Note: the PDK is modified. The flow below ran on IHP SG13G2 with a modified .lib file, in which the cells' delays, pin capacitances and power were randomly rescaled. The results are therefore not those of the original IHP SG13G2. The other PDK files (.lef, .gds, wire RC) are unchanged.

File: config.mk
export PLATFORM = ihp-sg13g2
export DESIGN_NAME = sfx_request_ctrl
export DESIGN_NICKNAME = d
export VERILOG_FILES = /design/src/rtl/sfx_pkg.sv /design/src/rtl/sfx_dur_counter.sv /design/src/rtl/sfx_request_ctrl.sv
export SDC_FILE = /design/constraint.sdc
export NUM_CORES = 1
export LEC_CHECK = 0
export BUFFER_PORTS_ARGS = -buffer_cell sg13g2_buf_2
export CAP_MARGIN = 0
export CORE_MARGIN = 22
export CORE_UTILIZATION = 35
export DETAILED_ROUTE_END_ITERATION = 8
export LIB_FILES = /design/modified/sg13g2_stdcell_typ_1p20V_25C.lib
export PLACE_DENSITY = 0.52
export SLEW_MARGIN = 20
export SYNTH_ARGS = -nofsm -noshare
export SYNTH_HDL_FRONTEND = slang
export SYNTH_SLANG_ARGS = --single-unit
File: constraint.sdc
create_clock -name clk -period 2.65 [get_ports clk]
set_input_delay 0.3975 -clock clk [delete_from_list [all_inputs] [get_ports clk]]
set_output_delay 0.3975 -clock clk [all_outputs]
set_load 0.005 [all_outputs]
File: src/rtl/sfx_pkg.sv
// Shared types and default hold durations for the
// sound-effect request controller.
package sfx_pkg;

    typedef enum logic [1:0] {
        IDLE,
        JUMP,
        WIN,
        LOSE
    } sfx_state_t;

    typedef enum logic [1:0] {
        DIR_FWD,
        DIR_BACK,
        DIR_RIGHT,
        DIR_LEFT
    } jump_dir_t;

    // 50 MHz clock: 50 ms jump, 1 s win, 0.8 s lose
    localparam int unsigned DEF_JUMP_CYCLES = 2_500_000;
    localparam int unsigned DEF_WIN_CYCLES  = 50_000_000;
    localparam int unsigned DEF_LOSE_CYCLES = 40_000_000;

endpackage

File: src/rtl/sfx_dur_counter.sv
// Loadable down-counter that measures how long a
// request has left to be held; stops at zero.
module sfx_dur_counter #(
    parameter int unsigned W = 1
) (
    input  logic         clk,
    input  logic         reset,
    input  logic         clear,
    input  logic         load,
    input  logic [W-1:0] load_val,
    output logic         zero
);

    logic [W-1:0] remain;

    // clear wins over load; otherwise count down to zero and hold
    always_ff @(posedge clk) begin
        if (reset || clear) begin
            remain <= '0;
        end else if (load) begin
            remain <= load_val;
        end else if (!zero) begin
            remain <= remain - 1'b1;
        end
    end

    assign zero = (remain == '0);

endmodule

File: src/rtl/sfx_request_ctrl.sv
// Stretches one-cycle game events into held, mutually
// exclusive audio requests with priority and pre-emption.
module sfx_request_ctrl
    import sfx_pkg::*;
#(
    parameter int unsigned JUMP_CYCLES = DEF_JUMP_CYCLES,
    parameter int unsigned WIN_CYCLES  = DEF_WIN_CYCLES,
    parameter int unsigned LOSE_CYCLES = DEF_LOSE_CYCLES
) (
    input  logic clk,
    input  logic reset,
    input  logic mute,
    input  logic fwd_evt,
    input  logic back_evt,
    input  logic right_evt,
    input  logic left_evt,
    input  logic win_evt,
    input  logic lose_evt,
    output logic jumpForward,
    output logic jumpBackward,
    output logic jumpRight,
    output logic jumpLeft,
    output logic win,
    output logic lose,
    output logic busy
);

    localparam int unsigned MAX_JW =
        (JUMP_CYCLES > WIN_CYCLES) ? JUMP_CYCLES : WIN_CYCLES;
    localparam int unsigned MAX_ALL =
        (MAX_JW > LOSE_CYCLES) ? MAX_JW : LOSE_CYCLES;
    localparam int unsigned CW =
        (MAX_ALL > 1) ? $clog2(MAX_ALL) : 1;

    localparam logic [CW-1:0] JUMP_LOAD = CW'(JUMP_CYCLES - 1);
    localparam logic [CW-1:0] WIN_LOAD  = CW'(WIN_CYCLES - 1);
    localparam logic [CW-1:0] LOSE_LOAD = CW'(LOSE_CYCLES - 1);

    sfx_state_t    state;
    sfx_state_t    stateNext;
    jump_dir_t     dir;
    jump_dir_t     dirNext;
    jump_dir_t     evtDir;
    logic          anyJump;
    logic          cntLoad;
    logic [CW-1:0] cntLoadVal;
    logic          cntZero;

    sfx_dur_counter #(
        .W(CW)
    ) u_cnt (
        .clk      (clk),
        .reset    (reset),
        .clear    (mute),
        .load     (cntLoad),
        .load_val (cntLoadVal),
        .zero     (cntZero)
    );

    // hop priority: fwd > back > right > left
    always_comb begin
        anyJump = fwd_evt | back_evt | right_evt | left_evt;
        evtDir  = DIR_LEFT;
        if (fwd_evt) begin
            evtDir = DIR_FWD;
        end else if (back_evt) begin
            evtDir = DIR_BACK;
        end else if (right_evt) begin
            evtDir = DIR_RIGHT;
        end
    end

    // state and direction registers
    always_ff @(posedge clk) begin
        if (reset) begin
            state <= IDLE;
            dir   <= DIR_FWD;
        end else begin
            state <= stateNext;
            dir   <= dirNext;
        end
    end

    // next state: lose > win > jump; only IDLE and JUMP accept
    always_comb begin
        stateNext  = state;
        dirNext    = dir;
        cntLoad    = 1'b0;
        cntLoadVal = '0;
        if (mute) begin
            stateNext = IDLE;
        end else begin
            unique case (state)
                IDLE, JUMP: begin
                    if (lose_evt) begin
                        stateNext  = LOSE;
                        cntLoad    = 1'b1;
                        cntLoadVal = LOSE_LOAD;
                    end else if (win_evt) begin
                        stateNext  = WIN;
                        cntLoad    = 1'b1;
                        cntLoadVal = WIN_LOAD;
                    end else if (anyJump) begin
                        stateNext  = JUMP;
                        dirNext    = evtDir;
                        cntLoad    = 1'b1;
                        cntLoadVal = JUMP_LOAD;
                    end else if (cntZero) begin
                        stateNext = IDLE;
                    end
                end
                WIN, LOSE: begin
                    if (cntZero) begin
                        stateNext = IDLE;
                    end
                end
            endcase
        end
    end

    // outputs decode registered state only
    assign jumpForward  = (state == JUMP) && (dir == DIR_FWD);
    assign jumpBackward = (state == JUMP) && (dir == DIR_BACK);
    assign jumpRight    = (state == JUMP) && (dir == DIR_RIGHT);
    assign jumpLeft     = (state == JUMP) && (dir == DIR_LEFT);
    assign win          = (state == WIN);
    assign lose         = (state == LOSE);
    assign busy         = (state != IDLE);

endmodule

File: ihp-sg13g2_excerpts/config.mk
# From ihp-sg13g2/config.mk (excerpt)
# The design's config.mk overrides what is set with ?=.
export DONT_USE_CELLS += \
sg13g2_lgcp_1 \
sg13g2_sighold \
sg13g2_slgcp_1 \
sg13g2_dfrbp_2
export MIN_ROUTING_LAYER    ?= Metal2
export MAX_ROUTING_LAYER    ?= Metal5
File: ihp-sg13g2_excerpts/tech.lef
# From ihp-sg13g2/lef/sg13g2_tech.lef (excerpt)
LAYER Metal2
  TYPE ROUTING ;
  DIRECTION VERTICAL ;
  PITCH 0.48 ;
  WIDTH 0.20 ;
END Metal2
LAYER Metal3
  TYPE ROUTING ;
  DIRECTION HORIZONTAL ;
  PITCH 0.42 ;
  WIDTH 0.20 ;
END Metal3
LAYER Metal4
  TYPE ROUTING ;
  DIRECTION VERTICAL ;
  PITCH 0.48 ;
  WIDTH 0.20 ;
END Metal4
LAYER Metal5
  TYPE ROUTING ;
  DIRECTION HORIZONTAL ;
  PITCH 0.42 ;
  WIDTH 0.20 ;
END Metal5
# From ihp-sg13g2/lef/sg13g2_stdcell.lef (excerpt)
SITE CoreSite
  CLASS CORE ;
  SIZE 0.48 BY 3.78 ;
END CoreSite
File: ihp-sg13g2_excerpts/setRC.tcl
# From ihp-sg13g2/setRC.tcl (excerpt)
# kohm/um and pF/um, for estimates until the routed wires are extracted.
set_layer_rc -layer Metal2 -resistance 2.53519E-03 -capacitance 1.69121E-04
set_layer_rc -layer Metal3 -resistance 1.54329E-03 -capacitance 1.82832E-04
set_layer_rc -layer Metal4 -resistance 6.31424E-04 -capacitance 1.66454E-04
set_layer_rc -layer Metal5 -resistance 6.84051E-04 -capacitance 8.57431E-05
set_wire_rc -signal -resistance 2.07259E-03 -capacitance 1.73072E-04
set_wire_rc -clock -resistance 2.48603E-03 -capacitance 1.44812E-04
File: ihp-sg13g2_excerpts/modified/cells.lib
/* modified .lib (not the original values) */
/* An excerpt, not the whole library; the values are the modified ones that the flow read. It holds,
   for a selection of cell families, the type with the most instances after synthesis of the first
   run. It also covers part of the worst setup path after layout of the first run. Some of that
   path's arcs have their delay table, with only the index points near the path's slews and loads.
   The other tables are samples, cut to their first index points. Everything else is left out. */
/* /design/modified/sg13g2_stdcell_typ_1p20V_25C.lib (modified) */
library (sg13g2_stdcell_typ_1p20V_25C) {
  delay_model : table_lookup;
  capacitive_load_unit (1,pf);
  leakage_power_unit : "1pW";
  time_unit : "1ns";
  voltage_unit : "1V";
  nom_voltage : 1.2;
  power_lut_template (POWER_7x7ds1) {
    variable_1 : input_transition_time;
    variable_2 : total_output_net_capacitance;
  }
  lu_table_template (TIMING_DELAY_7x7ds1) {
    variable_1 : input_net_transition;
    variable_2 : total_output_net_capacitance;
  }
  power_lut_template (passive_POWER_7x1ds1) {
    variable_1 : input_transition_time;
  }
  cell (sg13g2_a21oi_1) {
    area : 9.072;
    cell_leakage_power : 193.466;
    pin (Y) {
      direction : "output";
      function : "!((A1*A2)+B1)";
      timing () {
        related_pin : "A2";
        timing_sense : negative_unate;
        timing_type : combinational;
        cell_fall (TIMING_DELAY_7x7ds1) {
          index_1 ("0.0966, 0.174, 0.3294");
          index_2 ("0.001, 0.0234");
          values ( \
            "0.116766, 0.282689", \
            "0.147244, 0.334756", \
            "0.189635, 0.420624" \
          );
        }
      }
      internal_power () {
        related_pin : "B1";
        rise_power (POWER_7x7ds1) {
          index_1 ("0.0186, 0.0966, 0.174");
          index_2 ("0.001, 0.0234, 0.039");
          values ( \
            "0.00277802, 0.0033323, 0.00328117", \
            "0.00270439, 0.00302401, 0.00308351", \
            "0.00289515, 0.00292918, 0.00300289" \
          );
        }
      }
    }
    pin (A1) {
      direction : "input";
      capacitance : 0.0030742;
    }
    pin (A2) {
      direction : "input";
      capacitance : 0.00311048;
    }
    pin (B1) {
      direction : "input";
      capacitance : 0.00293586;
    }
  }
  cell (sg13g2_and2_1) {
    area : 9.072;
    cell_leakage_power : 261.459;
    pin (X) {
      direction : "output";
      function : "(A*B)";
      timing () {
        related_pin : "A";
        timing_sense : positive_unate;
        timing_type : combinational;
        cell_rise (TIMING_DELAY_7x7ds1) {
          index_1 ("0.0186, 0.0966, 0.174");
          index_2 ("0.001, 0.0234, 0.039");
          values ( \
            "0.102098, 0.208026, 0.275329", \
            "0.15167, 0.259097, 0.326283", \
            "0.184201, 0.2929, 0.360434" \
          );
        }
      }
    }
    pin (A) {
      direction : "input";
      capacitance : 0.00190692;
    }
    pin (B) {
      direction : "input";
      capacitance : 0.00190209;
    }
  }
  cell (sg13g2_buf_1) {
    area : 7.2576;
    cell_leakage_power : 183.126;
    pin (X) {
      direction : "output";
      function : "A";
      timing () {
        related_pin : "A";
        timing_sense : positive_unate;
        timing_type : combinational;
        cell_rise (TIMING_DELAY_7x7ds1) {
          index_1 ("0.0186, 0.0966, 0.174");
          index_2 ("0.001, 0.0234, 0.039");
          values ( \
            "0.0780304, 0.181045, 0.249459", \
            "0.13027, 0.234288, 0.302814", \
            "0.162947, 0.268123, 0.336519" \
          );
        }
      }
    }
    pin (A) {
      direction : "input";
      capacitance : 0.00224076;
    }
  }
  cell (sg13g2_dfrbpq_1) {
    area : 48.9888;
    cell_leakage_power : 893.403;
    pin (Q) {
      direction : "output";
      function : "IQ";
      timing () {
        related_pin : "CLK";
        timing_sense : non_unate;
        timing_type : rising_edge;
        cell_fall (TIMING_DELAY_7x7ds1) {
          index_1 ("0.0186, 0.0966");
          index_2 ("0.001, 0.0234");
          values ( \
            "0.26537, 0.359683", \
            "0.330058, 0.424587" \
          );
        }
      }
    }
    pin (CLK) {
      direction : "input";
      capacitance : 0.00207726;
      internal_power () {
        rise_power (passive_POWER_7x1ds1) {
          index_1 ("0.0186, 0.0966, 0.174");
          values ( \
            "0.0176749, 0.0170568, 0.017099" \
          );
        }
      }
    }
    pin (D) {
      direction : "input";
      capacitance : 0.00106471;
    }
    pin (RESET_B) {
      direction : "input";
      capacitance : 0.00381499;
    }
    ff (IQ,IQN) {
      clear : "RESET_B'";
      clocked_on : "CLK";
      next_state : "D";
    }
  }
  cell (sg13g2_inv_1) {
    area : 5.4432;
    cell_leakage_power : 72.4537;
    pin (Y) {
      direction : "output";
      function : "!(A)";
      timing () {
        related_pin : "A";
        timing_sense : negative_unate;
        timing_type : combinational;
        cell_rise (TIMING_DELAY_7x7ds1) {
          index_1 ("0.0186, 0.0966, 0.174");
          index_2 ("0.001, 0.0234");
          values ( \
            "0.0382503, 0.157908", \
            "0.0740901, 0.236925", \
            "0.0919943, 0.299516" \
          );
        }
      }
    }
    pin (A) {
      direction : "input";
      capacitance : 0.00206456;
    }
  }
  cell (sg13g2_mux2_1) {
    area : 18.144;
    cell_leakage_power : 497.605;
    pin (X) {
      direction : "output";
      function : "(!S*A0)+(S*A1)";
      timing () {
        related_pin : "A0";
        timing_sense : positive_unate;
        timing_type : combinational;
        cell_rise (TIMING_DELAY_7x7ds1) {
          index_1 ("0.0186, 0.0966");
          index_2 ("0.001, 0.0234, 0.039");
          values ( \
            "0.104979, 0.198819, 0.257803", \
            "0.152169, 0.246451, 0.305563" \
          );
        }
      }
    }
    pin (A0) {
      direction : "input";
      capacitance : 0.002002;
    }
    pin (A1) {
      direction : "input";
      capacitance : 0.00207692;
    }
    pin (S) {
      direction : "input";
      capacitance : 0.00363622;
    }
  }
  cell (sg13g2_nand2_1) {
    area : 7.2576;
    cell_leakage_power : 147.867;
    pin (Y) {
      direction : "output";
      function : "!(A*B)";
    }
    pin (A) {
      direction : "input";
      capacitance : 0.00239532;
    }
    pin (B) {
      direction : "input";
      capacitance : 0.00247184;
    }
  }
  cell (sg13g2_nand3_1) {
    area : 9.072;
    pin (Y) {
      direction : "output";
      function : "!(A*B*C)";
      timing () {
        related_pin : "C";
        timing_sense : negative_unate;
        timing_type : combinational;
        cell_rise (TIMING_DELAY_7x7ds1) {
          index_1 ("0.0186, 0.0966");
          index_2 ("0.001, 0.0234");
          values ( \
            "0.0448828, 0.137129", \
            "0.0883076, 0.199617" \
          );
        }
      }
    }
    pin (A) {
      direction : "input";
      capacitance : 0.00239021;
    }
    pin (B) {
      direction : "input";
      capacitance : 0.00249788;
    }
    pin (C) {
      direction : "input";
      capacitance : 0.00247271;
    }
  }
  cell (sg13g2_nor2_1) {
    area : 7.2576;
    cell_leakage_power : 108.63;
    pin (Y) {
      direction : "output";
      function : "!(A+B)";
    }
    pin (A) {
      direction : "input";
      capacitance : 0.00249336;
    }
    pin (B) {
      direction : "input";
      capacitance : 0.00239363;
    }
  }
  cell (sg13g2_nor4_2) {
    area : 21.7728;
    pin (Y) {
      direction : "output";
      function : "!(A+B+C+D)";
      timing () {
        related_pin : "A";
        timing_sense : negative_unate;
        timing_type : combinational;
        cell_rise (TIMING_DELAY_7x7ds1) {
          index_1 ("0.0966, 0.174");
          index_2 ("0.001, 0.0468, 0.078");
          values ( \
            "0.184491, 0.556362, 0.806169", \
            "0.206974, 0.582733, 0.832823" \
          );
        }
      }
    }
    pin (A) {
      direction : "input";
      capacitance : 0.00472228;
    }
    pin (B) {
      direction : "input";
      capacitance : 0.00468807;
    }
    pin (C) {
      direction : "input";
      capacitance : 0.00465109;
    }
    pin (D) {
      direction : "input";
      capacitance : 0.00453786;
    }
  }
  cell (sg13g2_o21ai_1) {
    area : 9.072;
    cell_leakage_power : 265.944;
    pin (Y) {
      direction : "output";
      function : "!((A1+A2)*B1)";
      timing () {
        related_pin : "A1";
        timing_sense : negative_unate;
        timing_type : combinational;
        cell_rise (TIMING_DELAY_7x7ds1) {
          index_1 ("0.0186, 0.0966");
          index_2 ("0.001, 0.0234, 0.039");
          values ( \
            "0.102936, 0.344386, 0.509715", \
            "0.146836, 0.394289, 0.560055" \
          );
        }
      }
      internal_power () {
        related_pin : "B1";
        rise_power (POWER_7x7ds1) {
          index_1 ("0.0186, 0.0966, 0.174");
          index_2 ("0.001, 0.0234");
          values ( \
            "0.00329693, 0.00429672", \
            "0.00299836, 0.00383723", \
            "0.00328701, 0.00355562" \
          );
        }
      }
    }
    pin (A1) {
      direction : "input";
      capacitance : 0.00310183;
    }
    pin (A2) {
      direction : "input";
      capacitance : 0.00307335;
    }
    pin (B1) {
      direction : "input";
      capacitance : 0.00295286;
    }
  }
  cell (sg13g2_or2_1) {
    area : 9.072;
    cell_leakage_power : 267.705;
    pin (X) {
      direction : "output";
      function : "(A+B)";
    }
    pin (A) {
      direction : "input";
      capacitance : 0.00214781;
    }
    pin (B) {
      direction : "input";
      capacitance : 0.00199849;
    }
  }
  cell (sg13g2_or4_1) {
    area : 14.5152;
    pin (X) {
      direction : "output";
      function : "(A+B+C+D)";
      timing () {
        related_pin : "D";
        timing_sense : positive_unate;
        timing_type : combinational;
        cell_fall (TIMING_DELAY_7x7ds1) {
          index_1 ("0.0186, 0.0966, 0.174, 0.3294");
          index_2 ("0.001, 0.0234");
          values ( \
            "0.27862, 0.450329", \
            "0.32982, 0.502231", \
            "0.377285, 0.550486", \
            "0.452959, 0.629272" \
          );
        }
      }
    }
    pin (A) {
      direction : "input";
      capacitance : 0.00225143;
    }
    pin (B) {
      direction : "input";
      capacitance : 0.00217252;
    }
    pin (C) {
      direction : "input";
      capacitance : 0.00214402;
    }
    pin (D) {
      direction : "input";
      capacitance : 0.00207259;
    }
  }
  cell (sg13g2_tiehi) {
    area : 7.2576;
    cell_leakage_power : 81.8732;
    pin (L_HI) {
      direction : "output";
      function : "1";
    }
  }
  cell (sg13g2_xor2_1) {
    area : 14.5152;
    cell_leakage_power : 231.021;
    pin (X) {
      direction : "output";
      function : "(A^B)";
      timing () {
        related_pin : "A";
        timing_sense : non_unate;
        timing_type : combinational;
        cell_rise (TIMING_DELAY_7x7ds1) {
          index_1 ("0.0186, 0.0966, 0.174");
          index_2 ("0.001, 0.0234, 0.039");
          values ( \
            "0.105707, 0.343201, 0.505859", \
            "0.157211, 0.402781, 0.565969", \
            "0.18873, 0.452934, 0.617488" \
          );
        }
      }
    }
    pin (A) {
      direction : "input";
      capacitance : 0.00453876;
    }
    pin (B) {
      direction : "input";
      capacitance : 0.00405713;
    }
  }
}
# results with the modified .lib
### Use of the excerpt's cells after synthesis of the first run

Cells by type
* dfrbpq_1: count 30, total area 1469.7 sq um
* a21oi_1: count 24, total area 217.7 sq um
* nor2_1: count 20, total area 145.2 sq um
* o21ai_1: count 17, total area 154.2 sq um
* nand2_1: count 13, total area 94.3 sq um
* xor2_1: count 8, total area 116.1 sq um
* inv_1: count 8, total area 43.5 sq um
* or2_1: count 7, total area 63.5 sq um
* and2_1: count 6, total area 54.4 sq um
* buf_1: count 5, total area 36.3 sq um
* nand3_1: count 4, total area 36.3 sq um
* or4_1: count 3, total area 43.5 sq um
* nor4_2: count 1, total area 21.8 sq um
* mux2_1: count 1, total area 18.1 sq um
* tiehi: count 1, total area 7.3 sq um
* other types (15): count 57, total area 656.7 sq um
* all cells: count 205, total area 3178.7 sq um

### Slew, load and delay along the final worst setup path of the first run

With extracted wires. A load is pins plus wire; the timer also models wire resistance, so a delay can differ from the table's value at that load.

* path type: register -> register
* clock arrival at the launching flip-flop: 0.3887 ns

Arc by arc
* dfrbpq_1: pins CLK->Q, edges rise->fall, input wire delay 0.0000 ns, slew at the input 0.0570 ns, output load 0.0212 pF, cell delay 0.3820 ns
* nor4_2: pins A->Y, edges fall->rise, input wire delay 0.0004 ns, slew at the input 0.1248 ns, output load 0.0208 pF, cell delay 0.3538 ns
* nand4_1: pins C->Y, edges rise->fall, input wire delay 0.0005 ns, slew at the input 0.3128 ns, output load 0.0116 pF, cell delay 0.3503 ns
* or4_1: pins C->X, edges fall->fall, input wire delay 0.0000 ns, slew at the input 0.2639 ns, output load 0.0137 pF, cell delay 0.5619 ns
* or4_1: pins D->X, edges fall->fall, input wire delay 0.0002 ns, slew at the input 0.1563 ns, output load 0.0050 pF, cell delay 0.3972 ns
* nand3_1: pins C->Y, edges fall->rise, input wire delay 0.0000 ns, slew at the input 0.0958 ns, output load 0.0046 pF, cell delay 0.1059 ns
* a21oi_1: pins A2->Y, edges rise->fall, input wire delay 0.0000 ns, slew at the input 0.0967 ns, output load 0.0026 pF, cell delay 0.1287 ns

* data arrival time: 2.6698 ns
* data required time: 2.8066 ns
* setup slack: 0.1368 ns

# results with the modified .lib
==> results of run 1 <==
==> registers in the layout, summed over array words and instances, names as in the netlist <==
| register | count |
|---|---|
| state | 2 |
| u_cnt.remain | 26 |
| dir | 2 |
==> worst paths after layout <==
kind / slack, ns / to
worst min register to register: 0.53 / u_cnt.remain[22]
worst max register to register: 0.14 / u_cnt.remain[25]
worst min-delay path: 0.23 / dir[0]
worst max-delay path: 0.14 / u_cnt.remain[25]
==> worst max-delay path, delay by kind of cell (launching register included) <==
family / cells / cell delay (ns)
compound gates: 1 / 0.13
flops: 1 / 0.38
simple gates: 5 / 1.77
==> logic make-up after synthesis <==
family	after synthesis
compound gates	54
buf+inv	17
xor+xnor	13
simple gates	89
other cells	1
flops	30
mux	1
==> stage by stage <==
stage	setup slack (ns)	instances	area, µm²	total power (µW)
final	0.137	276	3790	1560
after detailed placement	0.0749	261	3590	1270
after global placement	0.0696	261	3590	1270
after global routing	-0.0487	276	3790	1610
after CTS	0.0285	272	3730	1550
after floorplan	0.420	234	3390	1210
==> cells in the final DEF (no fill, tap or decap) <==
cell type and instances:
nor2b_1 5, nand4_1 3, buf_4 9, nand2_1 13, xnor2_1 5, xor2_1 8, inv_1 8, a21o_1 4
nand2b_1 3, nor4_1 8, and4_1 1, a21oi_1 24, nor2_1 20, buf_2 19, nor3_1 10, buf_1 23
or3_1 1, tiehi 30, and2_2 1, nor4_2 3, or2_1 7, and2_1 5, nand3_1 4, mux2_1 1
nand3b_1 2, or4_1 3, a221oi_1 6, dfrbpq_1 30, a22oi_1 3, o21ai_1 17
==> layer usage <==
metal   part of all wire  up-vias
Metal1                 -      865
Metal2              0.56      707
Metal3              0.43       21
Metal4             0.015        2
Metal5           0.00031        -
==> where the power goes <==
group	total, µW	switching (µW)	internal (µW)
Sequential	1050	17.7	1030
Combinational	217	106	111
Clock	286	102	184
==> area by class of cell <==
cell class,count,area [µm²]
Fill cell,587,5190
Sequential cell,30,1470
Inverter,8,43.5
Multi-Input combinational cell,157,1590
Tie cell,30,218
Timing Repair Buffer,40,325
Clock buffer,11,145
==> what timing repair did <==
| action | CTS | global route |
|---|---|---|
| setup buffers | 0 | 4 |
| endpoints found under the setup margin | 0 | 17 |
| gates resized for setup | 0 | 5 |
==> metrics.cfg, run 1 <==
[cts]
cts-buffers-inserted = 9
cts_root_buffer = buf_4
clock_sinks = 30
ctsHoldBuffers = 0
cts_max_path_buffers = 2
path_clk_slew_ns = 0.06
h-tree-depth = 3
cts_tree = built
clk_latency_ns = 0.39

[setup_path]
rr_worst_depth = 6
cp_slowest_cell = or4_1
cp.arrival_ns = 2.67
crit_path_max_incr_delay_ns = 0.56
cp-end-kind = flip-flop
path_max_fanout = 5
crit_path_start = u_cnt.remain[0]
worstSetupPathType = reg -> reg
crit_chain = nor4_2 -> nand4_1 -> or4_1 -> or4_1 -> nand3_1 -> a21oi_1
worstPathRequired_ns = 2.81
path_common_cell = or4_1
reg2reg_from = u_cnt.remain[0]
start_kind = flip-flop

[synthesis]
synth-simple-area-share = 0.257
synth_commonest_cells = 30 x dfrbpq_1, 24 x a21oi_1, 20 x nor2_1, 17 x o21ai_1, 13 x nand2_1
syn_area_um2 = 3180
synth-seq-cells = 30
seq_area_frac_synth = 0.462
yosysTopAreaCell = dfrbpq_1
ys_types = 30
yosys.cell_count.top_type = dfrbpq_1
netlist_top_cells_area = dfrbpq_1 46%, a21oi_1 6.8%, o21ai_1 4.9%
synth_compound_area_frac = 0.171
synth_mux_area_frac = 0.00571
synth_comb_area_leader = simple AND/OR/NAND/NOR gates
syn_avg_cell_area_um2 = 15.5
synth_flop_cell = dfrbpq_1
synth-xor-area-share = 0.0594
synth.top_cell.area_share = 0.462
syn_inst = 205
yosysWarnings = 1

[worst_hold_path]
min_from = reset
whs_path_depth = 2
hold_class = in -> reg

[place]
gp_congestion = 0.487
hpwl_um = 4910
io_buffers = 15

[grt]
grt_first_pass_wirelength_um = 10200
grt.metal3_usage = 0.0754
gr-usage-metal4 = 0
grt_pass1_vias = 1715
grt_max_degree = 9
antenna_found_initial = 0
gr-total-overflow = 0
grtUsagemetal2 = 0.124
grt_usage = 0.0483
top_usage_layer = Metal2

[sta]
drv_fanout = 0
setup_viol = 0
timing.fmax_mhz = 398
period_minus_slack_ns = 2.51
max_slew_margin = 0.834
setup_tns_ns = 0
fin_skew_ns = 0.00623
tightest_slew_ns = 0.415
hold_viol = 0
finalCritPeriodShare = 0.948
hold_ws_ns = 0.227
finalMaxSlewViolations = 0

[floorplan]
die_area_um2 = 19400
die_height_um = 139
rows = 25
n_tap_cell = 0
fp.dieW_um = 139
initial_utilization = 0.354
core_um2 = 8980
io_pins = 16

[pwr]
ir_worst_vdd_mv = 2.56
powerDensity_nw_per_um2 = 410
cellLeakagePower_uw = 0.483

[route]
drt_iter0_drc = 97
metal2Wirelength_um = 3530
dr.pass1.iters = 4
ant_nets = 0
wl_metal3_um = 2720
routed_wl_um = 6350
vias_per_cell = 5.78
metal4_wirelength_um = 94
routed-via-count = 1595
drc_errors = 0
wl_per_cell_um = 23.0

[status]
outcome = complete, no violations

[layout]
utilization = 0.422
drive_gt1_frac = 0.116
nNetsFinal = 285
area_delta_synth_final_pct = 19.2
antenna_cells = 0

[run]
drv_cap = 0

Note: power is estimated with default switching activity, not from simulation.
==> run 2: changes to the inputs <==
--- a/config.mk
+++ b/config.mk
@@ -7,6 +7,7 @@
 export LEC_CHECK = 0
 export BUFFER_PORTS_ARGS = -buffer_cell sg13g2_buf_2
 export CAP_MARGIN = 0
+export CORE_ASPECT_RATIO = 0.9
 export CORE_MARGIN = 22
 export CORE_UTILIZATION = 35
 export DETAILED_ROUTE_END_ITERATION = 8
# results with the modified .lib
==> metrics.cfg, run 2 (synthesized netlist as in run 1, its figures left out) <==
[pwr]
clkPwrFrac = 0.182  ; -0.002
switching_share = 0.143  ; -0.00153
pwr-share-comb = 0.138  ; about the same
seqPwrFrac = 0.680  ; +0.003
p_total_uw = 1550  ; -0.39%
p_switching_uw = 222  ; -1.4%
powerDensity_nw_per_um2 = 410  ; -0.10%
cellLeakagePower_uw = 0.459  ; -4.9%
ir_worst_vdd_mv = 3.04  ; +19%
p_int_uw = 1330  ; -0.21%

[route]
routed-via-count = 1646  ; +3.2%
vias_per_cell = 5.96  ; +3.2%
dr.pass1.iters = 4  ; unchanged
routed_wl_um = 6500  ; +2.3%
ant_nets = 0  ; unchanged
wl_per_cell_um = 23.6  ; +2.3%
drt_iter0_drc = 137  ; +41%
drc_errors = 0  ; unchanged

[grt]
antenna_found_initial = 0  ; unchanged
grt_max_degree = 9  ; unchanged
grt_pass1_vias = 1709  ; -0.35%
grt_first_pass_wirelength_um = 10300  ; +1.5%
grt_usage = 0.0489  ; +0.000598
gr-total-overflow = 0  ; unchanged

[setup_path]
cp-end-kind = flip-flop
rr_worst_depth = 7  ; +1
worstSetupPathType = reg -> reg
reg2reg_to = u_cnt.remain[8]
start_kind = flip-flop
worstPathRequired_ns = 2.79  ; -0.02 ns
path_max_fanout = 6  ; +1
reg2reg_from = u_cnt.remain[0]
cp.arrival_ns = 2.60  ; -0.07 ns
r2r_slack_ns = 0.19  ; +0.05 ns

[sta]
setup_viol = 0  ; unchanged
tightest_slew_ns = 0.554  ; +0.139 ns
finalMaxSlewViolations = 0  ; unchanged
max_slew_margin = 0.779  ; -0.0553
fin_ws_ns = 0.191  ; +0.0546 ns
hold_ws_ns = 0.248  ; +0.0206 ns
finalCritPeriodShare = 0.928  ; -0.0206
timing.fmax_mhz = 407  ; +2.2%
drv_fanout = 0  ; unchanged
hold_viol = 0  ; unchanged
fin_skew_ns = 0.00682  ; +0.000597 ns
period_minus_slack_ns = 2.46  ; -0.0546 ns

[place]
hpwl_um = 5030  ; +2.5%
pre_cts_ws_ns = 0.114  ; +0.0386 ns
gp_congestion = 0.517  ; +6.3%
io_buffers = 15  ; unchanged

[layout]
nNetsFinal = 285  ; unchanged
largest_register_ffs = 26  ; unchanged
largest-register = u_cnt.remain
antenna_cells = 0  ; unchanged
most-common-layout-cells = 30 x dfrbpq_1, 30 x tiehi, 24 x a21oi_1, 24 x buf_1, 19 x nor2_1
area_delta_synth_final_pct = 18.9
drive_gt1_frac = 0.109  ; -0.00725
reg.largest.list = u_cnt.remain (26), dir (2), state (2)

[cts]
cts_root_buffer = buf_4
cts_max_path_buffers = 2  ; unchanged
cts-buffers-inserted = 9  ; unchanged
h-tree-depth = 3  ; unchanged
path_clk_slew_ns = 0.06  ; about the same
clock_sinks = 30  ; unchanged
cts_tree = built
clk_latency_ns = 0.38  ; about the same

[floorplan]
fp.dieW_um = 144  ; +3.7%
initial_utilization = 0.364  ; +0.0105
die_height_um = 134  ; -3.5%
rows = 23  ; -8.0%
die_area_um2 = 19400  ; about the same
n_tap_cell = 0  ; unchanged
io_pins = 16  ; unchanged
core_um2 = 8720  ; -2.9%

[worst_hold_path]
hold_path_end = dir[0]
hold_class = in -> reg
min_from = reset
whs_path_depth = 2  ; unchanged

[run]
drv_cap = 0  ; unchanged

[status]
outcome = complete, no violations

## run 2: changes by cell type in the layout (fill, tap and decap cells not counted)
cell,before,now
and2_1,5,6
and2_2,1,0
buf_1,23,24
buf_2,19,18
nor2_1,20,19
nor2_2,0,1
nor4_1,8,9
nor4_2,3,2
## run 2: stage by stage
step | setup TNS (ns) | util | std cells | area [µm²]
6_report | 0 | 0.433 | 276 | 3780
5_1_grt | -0.00966 | 0.433 | 276 | 3780
4_1_cts | 0 | 0.428 | 272 | 3730
3_5_place_dp | 0 | 0.411 | 261 | 3590
3_3_place_gp | 0 | 0.411 | 261 | 3590
2_1_floorplan | 0 | - | 234 | 3390
## run 2: layout make-up
type                    instances  area [µm²]
inverters                       8        43.5
multi-input cells             157        1580
flip-flops and latches         30        1470
fillers                       565        4940
repair buffers                 40         323
clock buffers                  11         145
tie cells                      30         218
## run 2: routing by layer
metal	wire length (µm)	GRT usage	vias to the layer above
Metal1	-	-	866
Metal2	3110	0.114	756
Metal3	3160	0.0849	24
Metal4	239	0	0
Metal5	0	0	-
## run 2: what timing repair did
action,4_1_cts,5_1_grt
setup buffers,0,4
endpoints found under the hold margin,0,0
hold buffers,0,0
setup endpoints to repair,0,12
gates resized for setup,0,4
## run 2: worst max-delay path, stage by stage, from the launching register on
cell	delay [ns]
dfrbpq_1	0.38
nor4_2	0.38
and2_1	0.30
nand3_1	0.15
or2_1	0.31
o21ai_1	0.30
buf_2	0.31
a21oi_1	0.10
## run 2: power by group through the flow
stage	registers, µW	clock network (µW)	logic [µW]
after CTS	1050	293	204
after global placement	1070	0	205
after detailed placement	1070	0	203
after floorplan	1060	0	152
after global routing	1050	309	238
final	1050	282	213
## run 2: worst max-delay path by stage
stage / start / end / slack [ns] / cells after the start
after floorplan: u_cnt.remain[1] / u_cnt.remain[25] / 0.42 / 6
after global placement: u_cnt.remain[1] / u_cnt.remain[15] / 0.06 / 7
after detailed placement: u_cnt.remain[1] / u_cnt.remain[23] / 0.11 / 7
after CTS: u_cnt.remain[1] / u_cnt.remain[23] / 0.07 / 7
after global routing: u_cnt.remain[0] / u_cnt.remain[22] / -0.01 / 7
final: u_cnt.remain[0] / u_cnt.remain[8] / 0.19 / 7
==> run 3: changes to the inputs <==
--- a/config.mk
+++ b/config.mk
@@ -5,6 +5,7 @@
 export SDC_FILE = /design/constraint.sdc
 export NUM_CORES = 1
 export LEC_CHECK = 0
+export ABC_AREA = 1
 export BUFFER_PORTS_ARGS = -buffer_cell sg13g2_buf_2
 export CAP_MARGIN = 0
 export CORE_ASPECT_RATIO = 0.9
# results with the modified .lib
==> metrics.cfg, run 3 <==
[status]
outcome = complete, no violations

[sta]
finalCritPeriodShare = 0.956  ; +0.0282
tightest_slew_ns = 0.365  ; -0.189 ns
hold_viol = 0  ; unchanged
setup_viol = 0  ; unchanged
hold_ws_ns = 0.233  ; -0.0148 ns
fin_skew_ns = 0.00904  ; +0.00222 ns
drv_fanout = 0  ; unchanged
max_slew_margin = 0.854  ; +0.0753
timing.fmax_mhz = 395  ; -2.9%
setup_tns_ns = 0  ; unchanged
finalMaxSlewViolations = 0  ; unchanged
rsz0062_at_grt = yes
period_minus_slack_ns = 2.53  ; +0.0747 ns

[layout]
n_fill_cell = 593  ; +5.0%
area_delta_synth_final_pct = 19.9
antenna_cells = 0  ; unchanged
ff_latch_area_um2 = 1480  ; +0.37%
largest-register = u_cnt.remain
largest_register_ffs = 26  ; unchanged
drive_gt1_frac = 0.129  ; +0.0200
reg.largest.list = u_cnt.remain (26), dir (2), state (2)
multi_input_area_um2 = 1450  ; -8.0%
mostFrequentLayoutCell = nor2_1
nNetsFinal = 312  ; +9.5%
most-common-layout-cells = 41 x nor2_1, 33 x inv_1, 30 x tiehi

[synthesis]
synth_commonest_cells = 42 x nor2_1, 33 x inv_1, 30 x dfrbpq_1, 24 x nand2_1, 23 x nor3_1
synth_flop_cell = dfrbpq_1
yosysTopAreaCell = dfrbpq_1
seq_area_frac_synth = 0.465  ; +0.00290
syn_avg_cell_area_um2 = 13.6  ; -13%
yosys.cell_count.top_type = nor2_1
ys_types = 23  ; -23%
yosysWarnings = 1  ; unchanged
synth-seq-cells = 30  ; unchanged
synth.top_cell.area_share = 0.465  ; +0.00290
syn_area_um2 = 3160  ; -0.63%
syn_inst = 233  ; +14%
netlist_top_cells_area = dfrbpq_1 47%, nor2_1 9.6%, nor3_1 6.6%

[cts]
path_clk_slew_ns = 0.06  ; about the same
h-tree-depth = 3  ; unchanged
cts_root_buffer = buf_4
cts_tree = built
clk_latency_ns = 0.39  ; about the same
ctsHoldBuffers = 0  ; unchanged
cts-buffers-inserted = 9  ; unchanged
cts_max_path_buffers = 2  ; unchanged
clock_sinks = 30  ; unchanged

[floorplan]
die_area_um2 = 19300  ; -0.43%
rows = 23  ; unchanged
fp.dieW_um = 144  ; -0.22%
io_pins = 16  ; unchanged
core_um2 = 8680  ; -0.48%
n_tap_cell = 0  ; unchanged
initial_utilization = 0.364  ; -0.000547
die_height_um = 134  ; -0.21%

[route]
vias_per_cell = 4.95  ; -17%
metal4_wirelength_um = 39  ; -84%
wl_per_cell_um = 18.7  ; -21%
metal2Wirelength_um = 3100  ; -0.35%
ant_nets = 0  ; unchanged
routed_wl_um = 5650  ; -13%
wl_metal3_um = 2520  ; -20%
drc_errors = 0  ; unchanged
drt_iter0_drc = 58  ; -58%
dr.pass1.iters = 4  ; unchanged
routed-via-count = 1499  ; -8.9%

[worst_hold_path]
hold_class = in -> reg

[grt]
grt_pass1_vias = 1539  ; -9.9%
gr-total-overflow = 0  ; unchanged
grt_first_pass_wirelength_um = 9180  ; -11%
grt_max_degree = 9  ; unchanged
antenna_found_initial = 0  ; unchanged
grt_usage = 0.0442  ; -0.00472

[setup_path]
worstPathRequired_ns = 2.79  ; about the same
crit_path_max_incr_delay_ns = 0.34  ; -0.04 ns
cp_slowest_cell = dfrbpq_2
cp-end-kind = flip-flop
start_kind = flip-flop
rr_worst_depth = 11  ; +4
cp.arrival_ns = 2.67  ; +0.07 ns
path_buf_inv = 1  ; unchanged
path_max_fanout = 3  ; -3
reg2reg_from = u_cnt.remain[0]
worstSetupPathType = reg -> reg
r2r_slack_ns = 0.12  ; -0.07 ns
cp.depth = 11  ; +4
endpoint = u_cnt.remain[22]
crit_path_start = u_cnt.remain[0]
crit_chain = nor2_2 -> nand4_1 -> nor3_2 -> nand3_1 -> nor3_2 -> nand3_1 -> nor2_2 -> nand3_1 -> nor3_2 -> buf_1 -> nor3_1
crit_family = simple AND/OR/NAND/NOR gates
reg2reg_to = u_cnt.remain[22]

[place]
gp_congestion = 0.453  ; -12%
io_buffers = 15  ; unchanged
hpwl_um = 4570  ; -9.1%

[pwr]
ir_worst_vdd_mv = 2.40  ; -21%
powerDensity_nw_per_um2 = 398  ; -2.9%
cellLeakagePower_uw = 0.443  ; -3.4%

[run]
drv_cap = 0  ; unchanged

-- run 3: changes by cell type after synthesis, moves of 10 or more --
cell     change
a21oi_1     -10
inv_1       +25
nand2_1     +11
nor2_1      +22
nor2b_1     +11
nor3_1      +13
-- run 3: per-layer routing --
layer,track usage,part of all wire,vias up
Metal5,0,0.00018,-
Metal4,0,0.0069,2
Metal3,0.0725,0.45,13
Metal2,0.109,0.55,608
Metal1,-,-,876
-- run 3: cell families after synthesis --
kind of cell	after synthesis	share of synthesized area
flops	30	0.465
simple gates	133	0.359
buf+inv	40	0.0781
compound gates	22	0.0632
xor+xnor	7	0.0322
other cells	1	0.00230
-- run 3: area by class of cell --
class | count | share of cell area
Multi-Input combinational cell | 162 | 0.384
Timing Repair Buffer | 36 | 0.0815
Tie cell | 30 | 0.0575
Inverter | 34 | 0.0494
Clock buffer | 11 | 0.0383
Sequential cell | 30 | 0.390
-- run 3: worst min-delay path by stage --
stage,startpoint,end,cells after the start
final,reset,dir[1],2
after global routing,reset,dir[1],2
after floorplan,dir[0],dir[0],2
after CTS,reset,dir[1],2
after detailed placement,dir[1],dir[1],2
after global placement,dir[1],dir[1],2
-- run 3: power by group --
| group | switching (µW) | internal, µW | total, µW |
|---|---|---|---|
| Combinational | 88.7 | 99.2 | 188 |
| Sequential | 10.5 | 1030 | 1040 |
| Clock | 94.4 | 184 | 278 |
-- run 3: metrics by stage --
stage / util / power (µW) / instance area (µm²) / setup slack (ns) / std cells
after floorplan: - / 1180 / 3370 / 0.125 / 262
after global placement: 0.412 / 1230 / 3580 / 0.133 / 287
after detailed placement: 0.412 / 1230 / 3580 / 0.156 / 287
after CTS: 0.429 / 1500 / 3720 / 0.140 / 298
after global routing: 0.436 / 1560 / 3790 / -0.0363 / 303
final: 0.436 / 1510 / 3790 / 0.117 / 303
-- run 3: timing repair --
action,4_1_cts,5_1_grt
setup buffers,0,5
resized for setup,0,8
setup endpoints to repair,0,21
-- run 3: worst reg2reg max path: stages, from the launching register on --
cell	delay [ns]
dfrbpq_2	0.34
nor2_2	0.10
nand4_1	0.20
nor3_2	0.17
nand3_1	0.22
nor3_2	0.18
nand3_1	0.23
nor2_2	0.14
nand3_1	0.21
nor3_2	0.24
buf_1	0.20
nor3_1	0.07
